===== config.mk =====
export PLATFORM = ihp-sg13g2
export DESIGN_NAME = pipe_hazard_ctrl
export DESIGN_NICKNAME = d
export VERILOG_FILES = /design/src/rtl/pipe_hazard_ctrl.sv
export SDC_FILE = /design/constraint.sdc
export NUM_CORES = 1
export LEC_CHECK = 0
export BUFFER_PORTS_ARGS = -buffer_cell sg13g2_buf_2
export CORE_UTILIZATION = 35
export CTS_CLUSTER_DIAMETER = 80
export DETAILED_ROUTE_END_ITERATION = 16
export HOLD_SLACK_MARGIN = 0.15
export PLACE_DENSITY = 0.55
export SLEW_MARGIN = 20
export SYNTH_ARGS = -nofsm -noshare
export SYNTH_HDL_FRONTEND = slang
export SYNTH_SLANG_ARGS = --single-unit

===== constraint.sdc =====
create_clock -name clk -period 3.1 [get_ports clk]
set_clock_uncertainty 0.15 [all_clocks]
set_input_delay 0.31 -clock clk [delete_from_list [all_inputs] [get_ports clk]]
set_output_delay 0.31 -clock clk [all_outputs]
set_load 0.01 [all_outputs]

===== src/rtl/pipe_hazard_ctrl.sv =====
// Pipeline hazard sequencer: per-stage enables/flushes for load-use stalls, branch flushes
// and data-memory wait states with timeout, plus saturating stall/flush counters.
module pipe_hazard_ctrl #(
   parameter int unsigned MEM_TIMEOUT = 255,
   parameter int unsigned CNT_W       = 32
) (
   input  logic             clk,
   input  logic             reset,
   input  logic             idex_MemRead,
   input  logic [4:0]       idex_Rt,
   input  logic [4:0]       ifid_Rs,
   input  logic [4:0]       ifid_Rt,
   input  logic             ex_BranchTaken,
   input  logic             exmem_MemRead,
   input  logic             exmem_MemWrite,
   input  logic             dmem_ready,
   output logic             pc_en,
   output logic             ifid_en,
   output logic             idex_en,
   output logic             exmem_en,
   output logic             memwb_en,
   output logic             ifid_flush,
   output logic             idex_flush,
   output logic             exmem_flush,
   output logic             memwb_flush,
   output logic             dmem_req,
   output logic             mem_err,
   output logic [CNT_W-1:0] stall_cycles,
   output logic [CNT_W-1:0] flush_count
);

   localparam int unsigned WC_W = (MEM_TIMEOUT < 2) ? 1 : $clog2(MEM_TIMEOUT);
   localparam bit          TO_EN = (MEM_TIMEOUT != 0);
   localparam logic [WC_W-1:0] WC_LAST = WC_W'(MEM_TIMEOUT - 1);

   typedef enum logic [1:0] {RUN, MEM_WAIT, ERR} state_t;

   state_t            state, state_next;
   logic [WC_W-1:0]   wait_cnt, wait_next;
   logic              mem_acc, load_use, use_prio, flush_evt, stall_evt;

   assign mem_acc  = exmem_MemRead | exmem_MemWrite;
   assign load_use = idex_MemRead & (idex_Rt != 5'd0) &
                     ((idex_Rt == ifid_Rs) | (idex_Rt == ifid_Rt));

   // Next state and combinational stage controls
   always_comb begin
      state_next  = state;
      wait_next   = wait_cnt;
      use_prio    = 1'b0;
      flush_evt   = 1'b0;
      pc_en       = 1'b0;
      ifid_en     = 1'b0;
      idex_en     = 1'b0;
      exmem_en    = 1'b0;
      memwb_en    = 1'b0;
      ifid_flush  = 1'b0;
      idex_flush  = 1'b0;
      exmem_flush = 1'b0;
      memwb_flush = 1'b0;
      dmem_req    = 1'b0;

      case (state)
         RUN: begin
            dmem_req = mem_acc;
            if (mem_acc && !dmem_ready) begin
               state_next = MEM_WAIT;
               wait_next  = WC_W'(1);
            end else begin
               use_prio = 1'b1;
            end
         end
         MEM_WAIT: begin
            dmem_req = 1'b1;
            if (dmem_ready) begin
               use_prio   = 1'b1;
               state_next = RUN;
            end else if (TO_EN && (wait_cnt == WC_LAST)) begin
               state_next = ERR;
            end else begin
               wait_next = wait_cnt + WC_W'(1);
            end
         end
         default: ;
      endcase

      // Branch beats load-use; the load-use bubble holds PC and IF/ID for one cycle
      if (use_prio) begin
         if (ex_BranchTaken) begin
            {pc_en, ifid_en, idex_en, exmem_en, memwb_en} = 5'b11111;
            ifid_flush = 1'b1;
            idex_flush = 1'b1;
            flush_evt  = 1'b1;
         end else if (load_use) begin
            {idex_en, exmem_en, memwb_en} = 3'b111;
            idex_flush = 1'b1;
         end else begin
            {pc_en, ifid_en, idex_en, exmem_en, memwb_en} = 5'b11111;
         end
      end

      if (!reset) begin
         {pc_en, ifid_en, idex_en, exmem_en, memwb_en} = 5'b00000;
         {ifid_flush, idex_flush, exmem_flush, memwb_flush} = 4'b1111;
         dmem_req = 1'b0;
      end
   end

   assign stall_evt = (state != ERR) && !pc_en;

   // State, wait counter, sticky error and performance counters
   always_ff @(posedge clk) begin
      if (!reset) begin
         state        <= RUN;
         wait_cnt     <= '0;
         mem_err      <= 1'b0;
         stall_cycles <= '0;
         flush_count  <= '0;
      end else begin
         state    <= state_next;
         wait_cnt <= wait_next;
         mem_err  <= (state_next == ERR);
         if (stall_evt && (stall_cycles != '1))
            stall_cycles <= stall_cycles + CNT_W'(1);
         if (flush_evt && (flush_count != '1))
            flush_count <= flush_count + CNT_W'(1);
      end
   end

endmodule


==> results of run 1 <==
-- what timing repair did --
item / CTS / global route
endpoints found under the setup margin: 0 / 0
setup buffers: 0 / 0
hold endpoints to repair: 5 / 0
hold buffers: 2 / 0
-- cell families after synthesis --
kind of cell / count (synthesis) / share of synthesized area (%)
AO/OA/AOI/OAI: 65 / 8.75
XOR/XNOR: 40 / 7.22
buffers and inverters: 66 / 6.43
flip-flops: 75 / 45.7
multiplexers: 11 / 2.48
other: 1 / 0.0902
AND/OR/NAND/NOR: 259 / 29.4
-- per-layer routing --
metal / wire (um) / share of wire, %
Metal4: 167 / 1.0
Metal3: 7290 / 46
Metal5: 0 / 0
Metal2: 8560 / 53
-- state kept, by name, indices dropped and copies added, names as in the netlist --
signal,cells
flush_count,32
wait_cnt,8
state,2
mem_err,1
stall_cycles,32
-- final cells by class --
class                   instances  share of cell area (%)
multi-input cells             375                    38.0
flip-flops and latches         75                    36.3
repair buffers                125                    10.9
clock buffers                  17                    7.40
tie cells                      75                    5.37
inverters                      34                    1.84
clock inverters                 5                   0.269
-- final timing paths --
path | start | depth (start not counted) | end | slack (ns)
setup reg to reg | flush_count[1]$_SDFFE_PN0P_ | 8 | flush_count[22]$_SDFFE_PN0P_ | 1.05
setup / recovery | dmem_ready | 10 | ifid_en | 0.83
hold / removal | flush_count[3]$_SDFFE_PN0P_ | 2 | flush_count[3]$_SDFFE_PN0P_ | 0.15
hold reg to reg | flush_count[3]$_SDFFE_PN0P_ | 2 | flush_count[3]$_SDFFE_PN0P_ | 0.15
-- tightest hold or removal path, delay by kind of cell (launching register included) --
kind / cells / cell delay (ns)
and+or+nand+nor: 1 / 0.03
AOI/OAI and AO/OA: 1 / 0.05
DFF: 1 / 0.19
-- power breakdown --
part           internal (W)  switching, W   total, W
sequential          0.00132    0.00000644    0.00133
combinational     0.0000370     0.0000609  0.0000979
clock              0.000777      0.000328    0.00111
-- layout by cell type, fill, tap and decap left out, types with 3 or more instances in the layout --
cell,instances
buf_2,97
dfrbpq_1,75
tiehi,75
nor2_1,73
inv_1,38
nand3_1,38
nor3_1,35
xnor2_1,26
buf_1,26
a21oi_1,25
nand2_1,24
nand4_1,23
and2_1,19
a21o_1,18
buf_16,16
xor2_1,14
nor4_1,12
o21ai_1,11
mux2_1,11
nor2b_1,8
a21oi_2,7
or4_1,6
and4_1,5
a22oi_1,3
or2_1,3
nor4_2,3
nand2b_1,3
-- per-stage QoR --
step	utilization, %	hold slack, ns
final	45.4	0.150
after global routing	45.4	0.168
after CTS	45.4	0.157
after detailed placement	41.8	0.148
after global placement	41.8	0.155
after floorplan	-	0.148
==> impl_metrics.csv, run 1 <==
group,metric,value,unit
outcome,run_status,"complete, but fails checks",
outcome,violations,"max-fanout violations",
floorplanning,start_util,36.1,%
power_and_ir_drop,ir_worst_vdd,0.00309,V
floorplanning,dieArea,34800,um^2
clock_network,htreeDepth,4,
logic_synthesis,yosys.area.top_type,"dfrbpq_1",
clock_network,cts_tree,"built",
setup_path,critical_path_arrival,1.81,ns
logic_synthesis,synth_top_cells_by_count,"dfrbpq_1, nor2_1, nand3_1",
routing,dr.pass1.iters,4,
timing,setup_slack,0.833,ns
logic_synthesis,seq_area_frac_synth,45.7,%
placed_design,placed_cells,682,
floorplanning,io_pins,97,
timing,fmax,0.441,GHz
timing,period_share,73.1,%
timing,finalHoldViolCount,0,
clock_network,numCtsBuffers,17,
logic_synthesis,syn_area_per_cell,15.6,um^2
power_and_ir_drop,powerDensity,250,nW/um^2
floorplanning,die_y,187,um
placed_design,numPortBuffers,96,
cells_and_area,final_design_area_no_fill,10100,um^2
grt,use_metal3,10.5,%
timing,rsz0062_at_grt,"false",
setup_path,critical_path_class,"in -> out",
logic_synthesis,yosysMostFrequentCell,"dfrbpq_1",
timing,finalCriticalPeriod,2.27,ns
cells_and_area,fin_nets,725,
routing,antenna_left,0,
cells_and_area,multi_input_area,3850,um^2
cells_and_area,layout-drive-gt1-share,18.1,%
grt,grt_max_degree,17,
setup_path,cpPeakStageDelay,0.35,ns
grt,use_metal2,15.2,%
setup_path,cp.required,2.64,ns
setup_path,cp_top_family,"buffers and inverters",
flow_run,cap_violations,0,
logic_synthesis,netlist_instances,517,
placed_design,gp_congestion,0.547,
timing,drv_fanout,1,
setup_path,critPathSlowestCell,"dlygate4sd3_1",
timing,setup_viol,0,
floorplanning,taps,0,
cells_and_area,nFillCells,1380,
clock_network,cts.path.max_buffers,2,
logic_synthesis,synth.top_cell.area_share,45.7,%
floorplanning,die_w,187,um
grt,use_metal4,0.0257,%
power_and_ir_drop,power,0.00253,W
logic_synthesis,ys_ff_latch,75,
floorplanning,core-area,22300,um^2
logic_synthesis,syn-cell-area,8050,um^2
logic_synthesis,yosysUniqueCellTypes,35,
worst_hold_path,min_path_type,"reg -> reg",
cells_and_area,area_growth,25.9,%
timing,worst-slew-pin-transition,0.436,ns
grt,grtUsageTotal,6.30,%
grt,grt_overflow,0,
setup_path,crit_path_cell_trace,"dlygate4sd3_1 -> buf_2 -> inv_1 -> a21oi_2 -> and2_1 -> o21ai_1 -> buf_1 -> buf_1 -> inv_1 -> buf_2",
placed_design,pre_cts_slack,0.996,ns
cells_and_area,instances_no_fill,706,
cells_and_area,seq_area,3670,um^2
grt,antenna_found_initial,0,
timing,slew_headroom,82.6,%
routing,viasPerCell,5.56,
logic_synthesis,yosys_warnings,1,
setup_path,end_kind,"primary output",
clock_network,cts_num_sinks,75,
clock_network,cts.clk_slew.worst_paths,0.03,ns
routing,wl_per_cell,22.7,um
timing,slew_viol_final,0,
clock_network,clk_latency,0.31,ns
routing,wl,16000,um
placed_design,post_dp_cell_area,9320,um^2
clock_network,cts-resized-gates,0,
timing,tns,0,ns
floorplanning,num_rows,39,
grt,top_usage_layer,"Metal2",
routing,drc,0,
routing,vias,3925,
grt,first_global_vias,4029,
clock_network,clockRootBuffer,"buf_8",
setup_path,critical_path_buf_inv_count,7,
setup_path,cp_max_fo,7,
setup_path,start_kind,"input pin",
logic_synthesis,synth_flop_cell,"dfrbpq_1",
placed_design,hpwl,12800,um
cells_and_area,diodes,0,
routing,drtIter0Drc,175,
logic_synthesis,synth_area_leaders,"dfrbpq_1, nor2_1, xnor2_1, nand3_1, nor3_1",
grt,grt_pass1_wl,25300,um
power_and_ir_drop,leakage,800,nW
(Power assumes the default switching activity.)
==> run 2, diff against run 1 <==
==> constraint.sdc (replaced) <==
create_clock -name clk -period 2.24 [get_ports clk]
set_clock_uncertainty 0.15 [all_clocks]
set_input_delay 0.224 -clock clk [delete_from_list [all_inputs] [get_ports clk]]
set_output_delay 0.224 -clock clk [all_outputs]
set_load 0.01 [all_outputs]
==> impl_metrics.csv, run 2 (synthesis results as in run 1) <==
group,metric,value,unit
timing,worst-slew-pin-transition,0.427,ns
placed_design,hpwl,12800,um
cells_and_area,layout-drive-gt1-share,18.0,%
floorplanning,io_pins,97,
setup_path,critical_path_class,"in -> out",
clock_network,numCtsBuffers,17,
setup_path,cp_top_family,"simple AND/OR/NAND/NOR gates",
cells_and_area,final_cell_mix,"buf_2, dfrbpq_1, tiehi",
clock_network,cts_num_sinks,75,
clock_network,cts-resized-gates,0,
cells_and_area,final_common_cell,"buf_2",
routing,antenna_left,0,
grt,antenna_found_initial,0,
outcome,violations,"max-fanout violations",
setup_path,cpPeakStageDelay,0.36,ns
routing,wl,16200,um
routing,wl_per_cell,22.7,um
grt,first_global_vias,4178,
flow_run,cap_violations,0,
floorplanning,taps,0,
setup_path,end_kind,"primary output",
grt,grt_overflow,0,
routing,drc,0,
placed_design,gp_congestion,0.545,
timing,fmax,0.504,GHz
floorplanning,num_rows,39,
timing,rsz0062_at_grt,"false",
routing,routed.top_layer,"Metal4",
placed_design,placed_cells,687,
clock_network,cts.path.max_buffers,2,
setup_path,critical_path_buf_inv_count,3,
clock_network,htreeDepth,4,
power_and_ir_drop,leakage,795,nW
timing,slew_viol_final,0,
clock_network,clockRootBuffer,"buf_8",
timing,period_share,88.6,%
timing,setup_viol,0,
clock_network,cts_tree,"built",
routing,dr.pass1.iters,5,
placed_design,pre_cts_slack,0.407,ns
setup_path,critical_path_arrival,1.61,ns
outcome,run_status,"complete, but fails checks",
power_and_ir_drop,ir_worst_vdd,0.00929,V
grt,grt_max_degree,17,
setup_path,cp.required,1.87,ns
routing,wl_metal3,7650,um
timing,finalHoldViolCount,0,
worst_hold_path,hp-start,"flush_count[3]$_SDFFE_PN0P_",
routing,drtIter0Drc,172,
cells_and_area,reg_top3,"flush_count: 32 flops, stall_cycles: 32 flops, wait_cnt: 8 flops",
setup_path,start_kind,"input pin",
cells_and_area,nFillCells,1383,
power_and_ir_drop,powerDensity,344,nW/um^2
routing,drt-metal2-wl,8390,um
routing,vias,3935,
timing,slew_headroom,83.0,%
timing,finalCriticalPeriod,1.98,ns
placed_design,numPortBuffers,96,
cells_and_area,fin_nets,732,
cells_and_area,final_design_area_no_fill,10200,um^2
timing,setup_slack,0.255,ns
worst_hold_path,min_path_type,"reg -> reg",
cells_and_area,area_growth,27.0,%
floorplanning,dieArea,34800,um^2
routing,wl_metal4,151,um
cells_and_area,diodes,0,
setup_path,crit_path_cell_trace,"dlygate4sd3_1 -> buf_2 -> or3_1 -> a21oi_2 -> nand2_1 -> nand2_1 -> a21o_1 -> buf_2",
setup_path,r2r-start,"stall_cycles[15]$_SDFFE_PN0P_",
clock_network,clk_latency,0.30,ns
setup_path,cp-startpoint,"exmem_MemWrite",
setup_path,critPathSlowestCell,"dlygate4sd3_1",
floorplanning,die_w,187,um
floorplanning,die_y,187,um
cells_and_area,instances_no_fill,713,
floorplanning,core-area,22300,um^2
timing,drv_fanout,1,
grt,grtUsageTotal,6.48,%
timing,whs,0.152,ns
setup_path,cp_max_fo,8,
grt,grt_pass1_wl,25800,um
placed_design,post_dp_cell_area,9370,um^2
routing,viasPerCell,5.52,
timing,tns,0,ns
clock_network,cts.clk_slew.worst_paths,0.03,ns
floorplanning,start_util,36.1,%
==> run 2: path summary, 6_finish.rpt <==
| check | endpoint | slack, ns | cells after the start |
|---|---|---|---|
| min | flush_count[3]$_SDFFE_PN0P_ | 0.15 | 2 |
| max | idex_flush | 0.26 | 8 |
| max reg2reg | stall_cycles[17]$_SDFFE_PN0P_ | 0.39 | 7 |
| min reg2reg | flush_count[3]$_SDFFE_PN0P_ | 0.15 | 2 |
==> run 2: metrics by stage <==
step	util [%]	power, W
floorplan	-	0.00194
global placement	42.0	0.00198
detailed placement	42.0	0.00199
CTS	45.8	0.00355
global route	45.8	0.00363
finish	45.8	0.00351
==> run 2: final cells by class <==
class,count,area [um^2],area share (%)
flip-flops and latches,75,3670,36.0
tie cells,75,544,5.33
inverters,34,187,1.83
multi-input cells,375,3850,37.7
clock buffers,17,749,7.34
repair buffers,132,1180,11.6
clock inverters,5,27.2,0.266
==> run 2: worst min-delay path, cell delays in order, from the launching register on <==
cell      delay [ns]
dfrbpq_1        0.19
a21oi_1         0.05
nor3_1          0.03
==> run 2: timing repair <==
item | 4_1_cts | 5_1_grt
setup buffers | 0 | 0
setup endpoints to repair | 0 | 0
hold buffers | 4 | 0
hold endpoints to repair | 5 | 0
==> run 2: routing by layer <==
layer,vias to the layer above,track usage (%)
Metal4,0,0.0644
Metal1,2151,-
Metal3,38,11.2
Metal5,-,0
Metal2,1746,15.0
==> run 2: power by group <==
part	internal (W)	switching (W)
Combinational	0.0000557	0.0000854
Sequential	0.00183	0.00000861
Clock	0.00107	0.000462
Total	0.00296	0.000556
==> run 3, diff against run 2 <==
--- a/config.mk
+++ b/config.mk
@@ -11,6 +11,7 @@
 export DETAILED_ROUTE_END_ITERATION = 16
 export HOLD_SLACK_MARGIN = 0.15
 export PLACE_DENSITY = 0.55
+export RECOVER_POWER = 100
 export SLEW_MARGIN = 20
 export SYNTH_ARGS = -nofsm -noshare
 export SYNTH_HDL_FRONTEND = slang
==> impl_metrics.csv, run 3 (synthesis results as in run 1) <==
group,metric,value,unit
outcome,run_status,"complete, but fails checks",
outcome,violations,"max-fanout violations",
cells_and_area,diodes,0,
cells_and_area,layout-drive-gt1-share,6.31,%
worst_hold_path,hold-path-cell-count,2,
power_and_ir_drop,power_switching,0.000552,W
grt,grtUsageTotal,6.48,%
power_and_ir_drop,pwr-share-clk,43.8,%
grt,antenna_found_initial,0,
timing,slew_headroom,80.7,%
cells_and_area,final_common_cell,"buf_1",
setup_path,critical_path_class,"in -> out",
grt,top_usage_layer,"Metal2",
timing,tns,0,ns
timing,slew_viol_final,0,
placed_design,gp_congestion,0.545,
placed_design,placed_cells,687,
clock_network,cts.path.max_buffers,2,
setup_path,start_kind,"input pin",
power_and_ir_drop,powerDensity,350,nW/um^2
grt,use_metal3,11.2,%
clock_network,htreeDepth,4,
clock_network,cts_num_sinks,75,
setup_path,critical_path_arrival,1.64,ns
cells_and_area,instances_no_fill,713,
setup_path,rr_worst_depth,7,
flow_run,cap_violations,0,
routing,wl_per_cell,22.6,um
clock_network,cts_tree,"built",
clock_network,cts.clk_slew.worst_paths,0.03,ns
floorplanning,start_util,36.1,%
routing,viasPerCell,5.54,
cells_and_area,final_design_area_no_fill,10000,um^2
grt,use_metal2,15.0,%
placed_design,hpwl,12800,um
setup_path,cp_max_fo,8,
floorplanning,io_pins,97,
timing,rsz0062_at_grt,"false",
placed_design,numPortBuffers,96,
cells_and_area,final_util,44.9,%
timing,finalHoldViolCount,0,
floorplanning,core-area,22300,um^2
cells_and_area,final_cell_mix,"buf_1, dfrbpq_1, tiehi",
clock_network,clk_latency,0.30,ns
routing,vias,3950,
timing,period_share,89.8,%
power_and_ir_drop,intPower,0.00295,W
routing,wl,16100,um
power_and_ir_drop,combPwrFrac,3.8,%
setup_path,r2r-start,"stall_cycles[15]$_SDFFE_PN0P_",
setup_path,cp-startpoint,"exmem_MemWrite",
cells_and_area,nFillCells,1429,
floorplanning,die_w,187,um
grt,first_global_vias,4178,
setup_path,end_kind,"primary output",
power_and_ir_drop,leakage,794,nW
timing,drv_fanout,1,
worst_hold_path,hp-start,"flush_count[3]$_SDFFE_PN0P_",
power_and_ir_drop,ir_worst_vdd,0.00929,V
power_and_ir_drop,power_switching_share,15.8,%
routing,antenna_left,0,
timing,finalCriticalPeriod,2.01,ns
cells_and_area,reg_top3,"flush_count: 32 flops, stall_cycles: 32 flops, wait_cnt: 8 flops",
grt,grt_max_degree,17,
timing,worst-slew-pin-transition,0.483,ns
routing,dr.pass1.iters,5,
clock_network,clockRootBuffer,"buf_8",
power_and_ir_drop,power,0.00350,W
placed_design,post_dp_cell_area,9370,um^2
grt,use_metal4,0.0644,%
timing,setup_viol,0,
floorplanning,dieArea,34800,um^2
worst_hold_path,min_to,"flush_count[3]$_SDFFE_PN0P_",
setup_path,cp.required,1.87,ns
cells_and_area,area_growth,24.5,%
worst_hold_path,min_path_type,"reg -> reg",
grt,grt_pass1_wl,25800,um
floorplanning,taps,0,
cells_and_area,fin_nets,732,
floorplanning,die_y,187,um
setup_path,r2r_end,"stall_cycles[16]$_SDFFE_PN0P_",
clock_network,numCtsBuffers,17,
grt,grt_overflow,0,
clock_network,cts-resized-gates,0,
setup_path,ff2ff_setup_slack,0.40,ns
power_and_ir_drop,power_frac_seq,52.4,%
floorplanning,num_rows,39,
routing,drtIter0Drc,172,
timing,fmax,0.497,GHz
routing,drc,0,
==> run 3: changes by cell type in the layout (fill, tap and decap cells not counted) <==
cell / previous run / this run
buf_2: 96 / 21
buf_8: 2 / 1
a21oi_1: 25 / 31
a21oi_2: 7 / 1
nor4_1: 12 / 13
buf_1: 31 / 107
nor4_2: 3 / 2
==> run 3: worst max-delay path by stage <==
stage / depth (start not counted) / slack (ns) / to
after CTS: 9 / 0.25 / ifid_en
after global placement: 7 / 0.45 / flush_count[22]$_SDFFE_PN0P_
after detailed placement: 7 / 0.41 / stall_cycles[16]$_SDFFE_PN0P_
after global routing: 9 / 0.08 / ifid_en
final: 9 / 0.23 / pc_en
after floorplan: 8 / 0.66 / stall_cycles[17]$_SDFFE_PN0P_
==> run 3: power by group through the flow <==
| stage | logic, W | registers [W] | clock network (W) |
|---|---|---|---|
| floorplan | 0.0000873 | 0.00185 | 0 |
| global placement | 0.000134 | 0.00185 | 0 |
| detailed placement | 0.000136 | 0.00185 | 0 |
| CTS | 0.000141 | 0.00183 | 0.00157 |
| global route | 0.000152 | 0.00183 | 0.00164 |
| finish | 0.000134 | 0.00183 | 0.00153 |
==> run 3: routing by layer <==
layer / wire length, um / up-vias
Metal1: - / 2151
Metal2: 8380 / 1751
Metal3: 7590 / 48
Metal4: 155 / 0
Metal5: 0 / -
==> run 3: repair_timing <==
action	CTS	global route
hold endpoints to repair	5	0
setup buffers	0	0
hold buffers	4	0
setup endpoints to repair	0	0
==> run 3: critical path, stage by stage <==
cell           delay (ns)
dlygate4sd3_1        0.36
buf_1                0.08
or3_1                0.15
a21oi_2              0.18
and2_1               0.20
o21ai_1              0.11
buf_1                0.17
inv_1                0.08
buf_2                0.09
==> run 3: area by class of cell <==
class,instances,area (um^2),area share (%)
Clock buffer,17,749,7.48
Clock inverter,5,27.2,0.272
Inverter,34,187,1.87
Multi-Input combinational cell,375,3800,38.0
Sequential cell,75,3670,36.7
Tie cell,75,544,5.43
Timing Repair Buffer,132,1030,10.3
==> run 3: stage by stage <==
| step | worst slack [ns] | hold slack [ns] |
|---|---|---|
| 3_3_place_gp | 0.448 | 0.150 |
| 2_1_floorplan | 0.657 | 0.148 |
| 4_1_cts | 0.248 | 0.151 |
| 3_5_place_dp | 0.407 | 0.146 |
| 5_1_grt | 0.0764 | 0.173 |
| 6_report | 0.229 | 0.148 |
